==> src/rtl/mux4_rr_collector_if.sv <==
// Bundle of the four source channels and the shared output channel of mux4_rr_collector.
interface mux4_rr_collector_if #(
  parameter int unsigned WIDTH = 8
);
  logic [WIDTH-1:0] a_dat, b_dat, c_dat, d_dat;
  logic             a_vld, b_vld, c_vld, d_vld;
  logic             a_rdy, b_rdy, c_rdy, d_rdy;
  logic [WIDTH-1:0] out_dat;
  logic [1:0]       out_sel;
  logic             out_vld;
  logic             out_rdy;

  modport slave (
    input  a_dat, b_dat, c_dat, d_dat,
    input  a_vld, b_vld, c_vld, d_vld,
    output a_rdy, b_rdy, c_rdy, d_rdy,
    output out_dat, out_sel, out_vld,
    input  out_rdy
  );

  modport master (
    output a_dat, b_dat, c_dat, d_dat,
    output a_vld, b_vld, c_vld, d_vld,
    input  a_rdy, b_rdy, c_rdy, d_rdy,
    input  out_dat, out_sel, out_vld,
    output out_rdy
  );
endinterface

==> src/rtl/mux4_rr_collector.sv <==
// 4-to-1 round-robin collector with single-entry registered output and source tag.
// Define MUX4_FIXED_PRIO_EN for fixed priority a>b>c>d instead of round-robin.
module mux4_rr_collector #(
  parameter int unsigned WIDTH = 8
) (
  input logic                  clk,
  input logic                  rst_n,
  mux4_rr_collector_if.slave   bus
);

  logic [3:0]       vld;
  logic [WIDTH-1:0] dat [4];
  logic [3:0]       rdy;
  logic             slot_free;
  logic             gnt_vld;
  logic [1:0]       gnt_idx;

  logic             out_vld_q, out_vld_d;
  logic [WIDTH-1:0] out_dat_q, out_dat_d;
  logic [1:0]       out_sel_q, out_sel_d;
`ifndef MUX4_FIXED_PRIO_EN
  logic [1:0]       last_q, last_d;
  logic [1:0]       rr_idx;
`endif

  assign vld    = {bus.d_vld, bus.c_vld, bus.b_vld, bus.a_vld};
  assign dat[0] = bus.a_dat;
  assign dat[1] = bus.b_dat;
  assign dat[2] = bus.c_dat;
  assign dat[3] = bus.d_dat;

  // Slot can accept when empty or when the held word leaves this same edge.
  assign slot_free = !out_vld_q || bus.out_rdy;

  always_comb begin
    gnt_vld = 1'b0;
    gnt_idx = '0;
    rdy     = '0;
`ifndef MUX4_FIXED_PRIO_EN
    rr_idx  = '0;
`endif
    if (slot_free) begin
`ifdef MUX4_FIXED_PRIO_EN
      for (int unsigned i = 0; i < 4; i++) begin
        if (!gnt_vld && vld[i]) begin
          gnt_vld = 1'b1;
          gnt_idx = 2'(i);
        end
      end
`else
      // Search starts one past the last grant; 2-bit add wraps 3 -> 0.
      for (int unsigned k = 1; k <= 4; k++) begin
        rr_idx = last_q + 2'(k);
        if (!gnt_vld && vld[rr_idx]) begin
          gnt_vld = 1'b1;
          gnt_idx = rr_idx;
        end
      end
`endif
      if (gnt_vld) rdy[gnt_idx] = 1'b1;
    end
  end

  always_comb begin
    out_vld_d = out_vld_q;
    out_dat_d = out_dat_q;
    out_sel_d = out_sel_q;
`ifndef MUX4_FIXED_PRIO_EN
    last_d    = last_q;
`endif
    if (gnt_vld) begin
      out_vld_d = 1'b1;
      out_dat_d = dat[gnt_idx];
      out_sel_d = gnt_idx;
`ifndef MUX4_FIXED_PRIO_EN
      last_d    = gnt_idx;
`endif
    end else if (out_vld_q && bus.out_rdy) begin
      out_vld_d = 1'b0;
    end
  end

  always_ff @(posedge clk or negedge rst_n) begin
    if (!rst_n) begin
      out_vld_q <= 1'b0;
      out_dat_q <= '0;
      out_sel_q <= '0;
`ifndef MUX4_FIXED_PRIO_EN
      last_q    <= '1;
`endif
    end else begin
      out_vld_q <= out_vld_d;
      out_dat_q <= out_dat_d;
      out_sel_q <= out_sel_d;
`ifndef MUX4_FIXED_PRIO_EN
      last_q    <= last_d;
`endif
    end
  end

  assign bus.a_rdy   = rdy[0];
  assign bus.b_rdy   = rdy[1];
  assign bus.c_rdy   = rdy[2];
  assign bus.d_rdy   = rdy[3];
  assign bus.out_vld = out_vld_q;
  assign bus.out_dat = out_dat_q;
  assign bus.out_sel = out_sel_q;

endmodule

==> src/flat_wrapper.sv <==
// flat-port wrapper written by rule: the top's interface ports become plain ports
module mux4_rr_collector_flat 
#(
  parameter int unsigned WIDTH = 8
)
  (clk, rst_n, bus_a_dat, bus_b_dat, bus_c_dat, bus_d_dat, bus_a_vld, bus_b_vld, bus_c_vld, bus_d_vld, bus_a_rdy, bus_b_rdy, bus_c_rdy, bus_d_rdy, bus_out_dat, bus_out_sel, bus_out_vld, bus_out_rdy);
  mux4_rr_collector_if #(.WIDTH(WIDTH)) bus_i ();
  input logic clk;
  input logic rst_n;
  input wire logic [$bits(bus_i.a_dat)-1:0] bus_a_dat;
  input wire logic [$bits(bus_i.b_dat)-1:0] bus_b_dat;
  input wire logic [$bits(bus_i.c_dat)-1:0] bus_c_dat;
  input wire logic [$bits(bus_i.d_dat)-1:0] bus_d_dat;
  input wire logic [$bits(bus_i.a_vld)-1:0] bus_a_vld;
  input wire logic [$bits(bus_i.b_vld)-1:0] bus_b_vld;
  input wire logic [$bits(bus_i.c_vld)-1:0] bus_c_vld;
  input wire logic [$bits(bus_i.d_vld)-1:0] bus_d_vld;
  output wire logic [$bits(bus_i.a_rdy)-1:0] bus_a_rdy;
  output wire logic [$bits(bus_i.b_rdy)-1:0] bus_b_rdy;
  output wire logic [$bits(bus_i.c_rdy)-1:0] bus_c_rdy;
  output wire logic [$bits(bus_i.d_rdy)-1:0] bus_d_rdy;
  output wire logic [$bits(bus_i.out_dat)-1:0] bus_out_dat;
  output wire logic [$bits(bus_i.out_sel)-1:0] bus_out_sel;
  output wire logic [$bits(bus_i.out_vld)-1:0] bus_out_vld;
  input wire logic [$bits(bus_i.out_rdy)-1:0] bus_out_rdy;
  assign bus_i.a_dat = bus_a_dat;
  assign bus_i.b_dat = bus_b_dat;
  assign bus_i.c_dat = bus_c_dat;
  assign bus_i.d_dat = bus_d_dat;
  assign bus_i.a_vld = bus_a_vld;
  assign bus_i.b_vld = bus_b_vld;
  assign bus_i.c_vld = bus_c_vld;
  assign bus_i.d_vld = bus_d_vld;
  assign bus_a_rdy = bus_i.a_rdy;
  assign bus_b_rdy = bus_i.b_rdy;
  assign bus_c_rdy = bus_i.c_rdy;
  assign bus_d_rdy = bus_i.d_rdy;
  assign bus_out_dat = bus_i.out_dat;
  assign bus_out_sel = bus_i.out_sel;
  assign bus_out_vld = bus_i.out_vld;
  assign bus_i.out_rdy = bus_out_rdy;
  mux4_rr_collector #(.WIDTH(WIDTH)) u_core (.clk(clk), .rst_n(rst_n), .bus(bus_i));
endmodule
==> config.mk <==
export PLATFORM = ihp-sg13g2
export DESIGN_NAME = mux4_rr_collector_flat
export DESIGN_NICKNAME = d
export VERILOG_FILES = /design/src/rtl/mux4_rr_collector_if.sv /design/src/rtl/mux4_rr_collector.sv /design/src/flat_wrapper.sv
export SDC_FILE = /design/constraint.sdc
export NUM_CORES = 1
export LEC_CHECK = 0
export ABC_CLOCK_PERIOD_IN_PS = 2450
export BUFFER_PORTS_ARGS = -buffer_cell sg13g2_buf_2
export CORE_MARGIN = 35
export CORE_UTILIZATION = 45
export CTS_CLUSTER_SIZE = 5
export DETAILED_ROUTE_END_ITERATION = 6
export GPL_ROUTABILITY_DRIVEN = 0
export PLACE_DENSITY_LB_ADDON = 0.12
export SLEW_MARGIN = 0
export SYNTH_ARGS = -nofsm -noshare
export SYNTH_HDL_FRONTEND = slang
export SYNTH_SLANG_ARGS = --single-unit
==> constraint.sdc <==
create_clock -name clk -period 2.45 [get_ports clk]
set_clock_uncertainty 0.15 [all_clocks]
set_input_delay 0.3675 -clock clk [delete_from_list [all_inputs] [get_ports clk]]
set_output_delay 0.3675 -clock clk [all_outputs]
set_load 0.005 [all_outputs]
==> key figures, run 1 <==
Timing
  • Pins over their fanout limit: 0
  • Setup repair after global routing missed its margin: no
  • Time the final worst path needs with I/O delays and setup: 1828 ps
  • Final hold violation count: 0
  • Transition time of the tightest slew-check pin: 636.7 ps
  • Post-route setup TNS: 0 ps
  • Fraction of the cycle the final worst path needs: 74.60%
  • Max-slew headroom at the worst pin: 74.61%
  • Count of endpoints failing setup in the final report: 0
  • Max-slew violation count: 0
  • Fmax achieved: 547.2 MHz

Clocking
  • Count of hold-fix buffers inserted at cts: 0
  • Clock buffers created by TritonCTS: 3
  • Count of H-tree levels built during CTS: 1
  • Clock tree from TritonCTS: done
  • Clock buffer depth: 2
  • Number of post-CTS setup repair buffers: 0
  • Clock latency on the worst-skew pair: 170 ps
  • Number of clock sinks: 13
  • Clock-pin slew of the registers on the worst-case setup and hold paths: 80 ps
  • Quantity of gates resized following cts: 0
  • Clock Tree Root: sg13g2_buf_2

Cells and area
  • Multi-input logic area: 1130 µm²
  • Area delta synth->final: 18.52%
  • Ratio of cells with drive above 1 in the final layout: 29.85%
  • Diodes inserted: 0
  • Sequential cell area: 636.9 µm²
  • Fillers: 272
  • Final layout net count: 241

Place
  • Count of input and output buffers: 53
  • Placed wire-length estimate after detailed placement: 5006 µm

Critical path
  • Required time of the critical path: 2350 ps
  • Highest net fanout along the worst path: 8
  • Crit path arrival time: 1730 ps
  • Worst setup startpoint: u_core.last_q[1]
  • Critical Path Source Type: register
  • Origin of the critical flop-to-flop path: u_core.last_q[1]
  • WS Path Type: reg2reg
  • Critical path endpoint category: register

Route
  • Average routed wire per standard cell: 28.77 µm
  • Post-Route WL: 5783 µm
  • DRC: 0
  • Total number of vias: 1175
  • Count of nets left with antenna violations after detail routing: 0
  • Detailed-router iteration count before antenna repair: 4
  • Number of design-rule violations left by the first detailed-router iteration: 62
  • Per-cell via count in the routed design: 5.846

Power and ir drop
  • Worst IR drop on VDD: 1.994 mV
  • Power density relative to cell area: 267.3 nW/µm²
  • Static leakage: 128.7 nW
  • Design Power: 0.0006455 W

Global route
  • Global-route wire length before repair: 8596 µm
  • Largest net degree at the start of global routing: 9
  • Vias in the first global route: 1250
  • Antenna violations before repair: 0
  • Total global-route track usage: 4.056%
  • Grt total ovfl: 0

Yosys
  • Most frequent cell after synthesis: sg13g2_o21ai_1
  • Cell types with the highest counts after synthesis: sg13g2_o21ai_1, sg13g2_nor3_1, sg13g2_dfrbpq_1, sg13g2_nand2_1
  • Post-synthesis register bit count: 13
  • Sequential fraction of the synthesis area: 31.26%
  • Warning count from the yosys run: 1
  • Total standard cell area after synthesis: 2038 µm²
  • Main area contributors after synthesis: sg13g2_dfrbpq_1, sg13g2_o21ai_1, sg13g2_mux2_1, sg13g2_nor3_1, sg13g2_buf_8
  • Count of different cell masters after synthesis: 25
  • Mean Syn Cell Area: 14.35 µm²
  • Top flip-flop cell by instance count after synthesis: sg13g2_dfrbpq_1
  • Biggest area consumer among synthesized cells: sg13g2_dfrbpq_1
  • Synthesized net count: 181
  • Mapped Cells: 142
  • Proportion of netlist area held by the largest area contributor: 31.26%

Floorplanning
  • Number of standard-cell rows in the floorplan: 17
  • Number of tap instances: 0
  • Die outline width: 137.3 µm
  • Core area: 4318 µm²
  • Die height: 137.3 µm
  • Initial core utilization: 47.18%
  • Die footprint: 18850 µm²
  • Number of I/O pins: 54

Run status
  • Result of the run: complete, no violations

Job
  • Number of max-cap violations: 0

Min path
  • HP Class: reg2reg
  • Min-delay src: u_core.bus.out_dat[5]
## flip-flops by register name, summed over array words and instances, names as in the netlist
signal / count
u_core.bus.out_dat: 8
u_core.bus.out_sel: 2
u_core.bus.out_vld: 1
u_core.last_q: 2
## path summary, 6_finish.rpt
kind | endpoint | slack, ps | depth (start not counted)
max in group asynchronous | u_core.bus.out_dat[7] | 1580 | 2
setup reg to reg | u_core.bus.out_dat[2] | 620 | 6
hold / removal | u_core.bus.out_dat[5] | 140 | 2
min in group asynchronous | u_core.bus.out_dat[2] | 270 | 1
hold reg to reg | u_core.bus.out_dat[5] | 140 | 2
setup / recovery | u_core.bus.out_dat[2] | 620 | 6
## metrics by stage
step / hold slack (ps) / utilization, % / area [µm²] / std cells / setup WS (ps)
after floorplan: 119.7 / - / 2038 / 142 / 955.0
after global placement: 124.7 / 55.17 / 2382 / 197 / 600.0
after detailed placement: 127.9 / 55.17 / 2382 / 197 / 565.4
after CTS: 150.2 / 55.92 / 2415 / 201 / 618.2
after global routing: 168.3 / 55.92 / 2415 / 201 / 491.5
final: 144.3 / 55.92 / 2415 / 201 / 622.4
## area by class of cell
type                    instances  share of cell area, %
clock buffers                   3                  1.127
clock inverters                 1                 0.2254
inverters                       6                  1.352
multi-input cells             111                  46.81
flip-flops and latches         13                  26.37
repair buffers                 67                  24.12
## per-layer routing
metal,vias to the layer above,global-route usage [%],wire length [µm]
Metal1,624,-,-
Metal2,537,8.889,2792
Metal3,14,7.456,2929
Metal4,0,0,61
Metal5,-,0,0
## where the power goes
group          total (W)  internal, W  switching (W)
combinational   0.000224     0.000109       0.000115
sequential      0.000351     0.000334      0.0000175
clock          0.0000704    0.0000259      0.0000443
## layout by cell type (no fill, tap or decap), drive strengths merged
cell     n
inv      7
a21oi   10
and3     1
buf     70
nor2     6
mux2     9
nor2b    4
nand2   13
nand2b  10
dfrbpq  13
a22oi    4
nor4     1
o21ai   19
a221oi   2
nor3    18
or2      1
and2     1
nand3    1
nand3b   1
a21o    10
## worst max-delay path, stage by stage (launching register included)
cell	delay (ps)
sg13g2_dfrbpq_1	240
sg13g2_buf_1	150
sg13g2_nand2_1	120
sg13g2_a21o_1	140
sg13g2_a221oi_1	510
sg13g2_mux2_1	300
sg13g2_o21ai_1	90
## logic make-up (layout without fill, tap and decap cells)
family	after synthesis	after routing	share of synthesized area, %
buf+inv	18	77	13.27
flops	13	13	31.26
simple gates	57	57	24.76
compound gates	45	45	22.70
mux	9	9	8.015
No activity file was read; power rests on OpenSTA's default activity.
==> inputs of run 2 (changes only) <==
--- a/config.mk
+++ b/config.mk
@@ -5,7 +5,7 @@
 export SDC_FILE = /design/constraint.sdc
 export NUM_CORES = 1
 export LEC_CHECK = 0
-export ABC_CLOCK_PERIOD_IN_PS = 2450
+export ABC_CLOCK_PERIOD_IN_PS = 1900
 export BUFFER_PORTS_ARGS = -buffer_cell sg13g2_buf_2
 export CORE_MARGIN = 35
 export CORE_UTILIZATION = 45
==> constraint.sdc (replaced) <==
create_clock -name clk -period 1.9 [get_ports clk]
set_clock_uncertainty 0.15 [all_clocks]
set_input_delay 0.285 -clock clk [delete_from_list [all_inputs] [get_ports clk]]
set_output_delay 0.285 -clock clk [all_outputs]
set_load 0.005 [all_outputs]
==> run 2 against run 1 <==
  * Register-to-register slack worse by 280 ps
  * Critical path type is now reg2out
  * Via count is 0.94% higher
  * Critical endpoint is now bus_a_rdy
  * Combinational power is 29% higher
  * Critical path depth stayed put
  * Total power is 29% higher
==> key figures, run 2 (same netlist as run 1, synthesis figures left out) <==
Route
  • Count of nets left with antenna violations after detail routing: 0 (unchanged)
  • Number of design-rule violations left by the first detailed-router iteration: 103 (was 62)
  • Post-Route WL: 5841 µm (was 5783 µm)
  • Average routed wire per standard cell: 28.92 µm (was 28.77 µm)
  • Per-cell via count in the routed design: 5.871 (was 5.846)
  • DRC: 0 (unchanged)
  • Total number of vias: 1186 (was 1175)
  • Detailed-router iteration count before antenna repair: 4 (unchanged)

Cells and area
  • Number of flip-flops under the largest register name: 8 (unchanged)
  • Ratio of cells with drive above 1 in the final layout: 29.70% (was 29.85%)
  • Area delta synth->final: 18.88% (was 18.52%)
  • Final layout net count: 242 (was 241)
  • Most common cell after layout, fill and taps aside: sg13g2_buf_2 (unchanged)
  • Commonest non-fill, non-tap cells in the layout: sg13g2_buf_2, sg13g2_o21ai_1, sg13g2_nor3_1, sg13g2_buf_1, sg13g2_dfrbpq_1 (unchanged)
  • Diodes inserted: 0 (unchanged)
  • Number of cells in the finished layout apart from fillers: 202 (was 201)

Floorplanning
  • Number of tap instances: 0 (unchanged)
  • Number of standard-cell rows in the floorplan: 17 (unchanged)
  • Number of I/O pins: 54 (unchanged)
  • Core area: 4318 µm² (unchanged)
  • Initial core utilization: 47.18% (unchanged)
  • Die footprint: 18850 µm² (unchanged)
  • Die outline width: 137.3 µm (unchanged)
  • Die height: 137.3 µm (unchanged)

Clocking
  • Clock tree from TritonCTS: done (unchanged)
  • Quantity of gates resized following cts: 0 (unchanged)
  • Number of clock sinks: 13 (unchanged)
  • Clock-pin slew of the registers on the worst-case setup and hold paths: 80 ps (about the same)
  • Clock buffers created by TritonCTS: 3 (unchanged)
  • Count of hold-fix buffers inserted at cts: 0 (unchanged)
  • Clock buffer depth: 2 (unchanged)
  • Count of H-tree levels built during CTS: 1 (unchanged)
  • Number of post-CTS setup repair buffers: 0 (unchanged)
  • Clock Tree Root: sg13g2_buf_2 (unchanged)
  • Clock latency on the worst-skew pair: 170 ps (about the same)

Timing
  • Transition time of the tightest slew-check pin: 281.5 ps (was 636.7 ps)
  • Fmax achieved: 604.5 MHz
  • Fraction of the cycle the final worst path needs: 87.06%
  • Count of endpoints failing setup in the final report: 0 (unchanged)
  • Max-slew headroom at the worst pin: 88.77% (was 74.61%)
  • Time the final worst path needs with I/O delays and setup: 1654 ps
  • Pins over their fanout limit: 0 (unchanged)
  • Post-route setup TNS: 0 ps (unchanged)
  • Max-slew violation count: 0 (unchanged)
  • Final hold violation count: 0 (unchanged)
  • Setup repair after global routing missed its margin: no (unchanged)
  • Final hold slack: 146.9 ps (was 144.3 ps)

Critical path
  • Crit path arrival time: 1220 ps (was 1730 ps)
  • Crit path largest cell delay: 230 ps (was 510 ps)
  • Critical path buffer and inverter count: 3 (was 1)
  • Critical path endpoint category: output pin (was register)
  • Top Family by Delay on Critical Path: buffers and inverters (was compound AO/OA/AOI/OAI gates)
  • Worst-path cell chain: buf_1 -> nor2b_2 -> a221oi_1 -> buf_1 -> nor2_1 -> buf_2 (was buf_1 -> nand2_1 -> a21o_1 -> a221oi_1 -> mux2_1 -> o21ai_1)
  • Required time of the critical path: 1460 ps (was 2350 ps)
  • Reg2reg setup slack: 340 ps (was 620 ps)
  • Origin of the critical flop-to-flop path: u_core.last_q[1] (unchanged)
  • Critical Path Source Type: register (unchanged)
  • WS Path Type: reg2out (was reg2reg)
  • Cell with the largest stage delay on the worst path: sg13g2_dfrbpq_1 (was sg13g2_a221oi_1)
  • Cell seen most often among critical-path stages: sg13g2_buf_1
  • R2R Path End: u_core.bus.out_dat[6] (was u_core.bus.out_dat[2])
  • Highest net fanout along the worst path: 8 (unchanged)
  • Worst Reg-to-Reg Cells: 8 (was 6)

Min path
  • Min-delay src: u_core.bus.out_dat[4] (was u_core.bus.out_dat[5])
  • End of the worst hold path: u_core.bus.out_dat[4] (was u_core.bus.out_dat[5])
  • Cell depth of the worst min-delay path: 2 (unchanged)
  • HP Class: reg2reg (unchanged)

Power and ir drop
  • Power density relative to cell area: 344.4 nW/µm² (was 267.3 nW/µm²)
  • Worst IR drop on VDD: 1.689 mV (was 1.994 mV)
  • Static leakage: 127.3 nW (was 128.7 nW)

Place
  • Instance count after placement with tap cells included: 198 (was 197)
  • Count of input and output buffers: 53 (unchanged)
  • Placed wire-length estimate after detailed placement: 5090 µm (was 5006 µm)

Global route
  • Vias in the first global route: 1285 (was 1250)
  • Antenna violations before repair: 0 (unchanged)
  • Grt total ovfl: 0 (unchanged)
  • Total global-route track usage: 4.158% (was 4.056%)
  • Global-route wire length before repair: 8884 µm (was 8596 µm)
  • Largest net degree at the start of global routing: 9 (unchanged)

Job
  • Number of max-cap violations: 0 (unchanged)

Run status
  • Result of the run: complete, no violations (unchanged)
[run 2: cell types whose count changed in the layout (fill, tap and decap cells not counted)]
cell,change
sg13g2_buf_1,+1
[run 2: final cells by class]
type	instances	area (µm²)
Clock buffer	3	27.22
Clock inverter	1	5.443
Fill cell	278	1896
Inverter	6	32.66
Multi-Input combinational cell	111	1130
Sequential cell	13	636.9
Timing Repair Buffer	68	589.7
[run 2: through the flow]
stage / total power [W] / utilization, % / setup slack [ps] / instance area [µm²]
2_1_floorplan: 0.0006746 / - / 568.2 / 2038
3_3_place_gp: 0.0007461 / 55.34 / 311.7 / 2390
3_5_place_dp: 0.0007522 / 55.34 / 262.2 / 2390
4_1_cts: 0.0008400 / 56.09 / 238.3 / 2422
5_1_grt: 0.0008841 / 56.09 / 121.2 / 2422
6_report: 0.0008342 / 56.09 / 245.8 / 2422
[run 2: how the worst max path moves through the flow]
stage / depth (start not counted) / end / start / slack [ps]
floorplan: 7 / u_core.bus.out_dat[0] / bus_d_vld / 570
global placement: 9 / u_core.bus.out_dat[2] / bus_d_vld / 310
detailed placement: 9 / u_core.bus.out_dat[2] / bus_d_vld / 260
CTS: 6 / bus_a_rdy / u_core.last_q[1] / 240
global route: 6 / bus_a_rdy / u_core.last_q[1] / 120
finish: 6 / bus_a_rdy / u_core.last_q[1] / 250
[run 2: power breakdown]
part,internal [W],total [W],switching [W]
logic,0.000140,0.000288,0.000148
registers,0.000430,0.000453,0.0000229
clock network,0.0000335,0.0000926,0.0000591
total,0.000604,0.000834,0.000230
[run 2: per-layer routing]
metal	track usage (%)	routed length (µm)	vias to the layer above
Metal1	-	-	627
Metal5	0	0	-
Metal2	9.329	2855	544
Metal3	7.474	2902	15
Metal4	0	83	0
[run 2: tightest hold or removal path: cells and delay by family (launching register included)]
kind,cells,cell delay (ps)
AO/OA/AOI/OAI,1,40
flip-flops,1,200
AND/OR/NAND/NOR,1,40
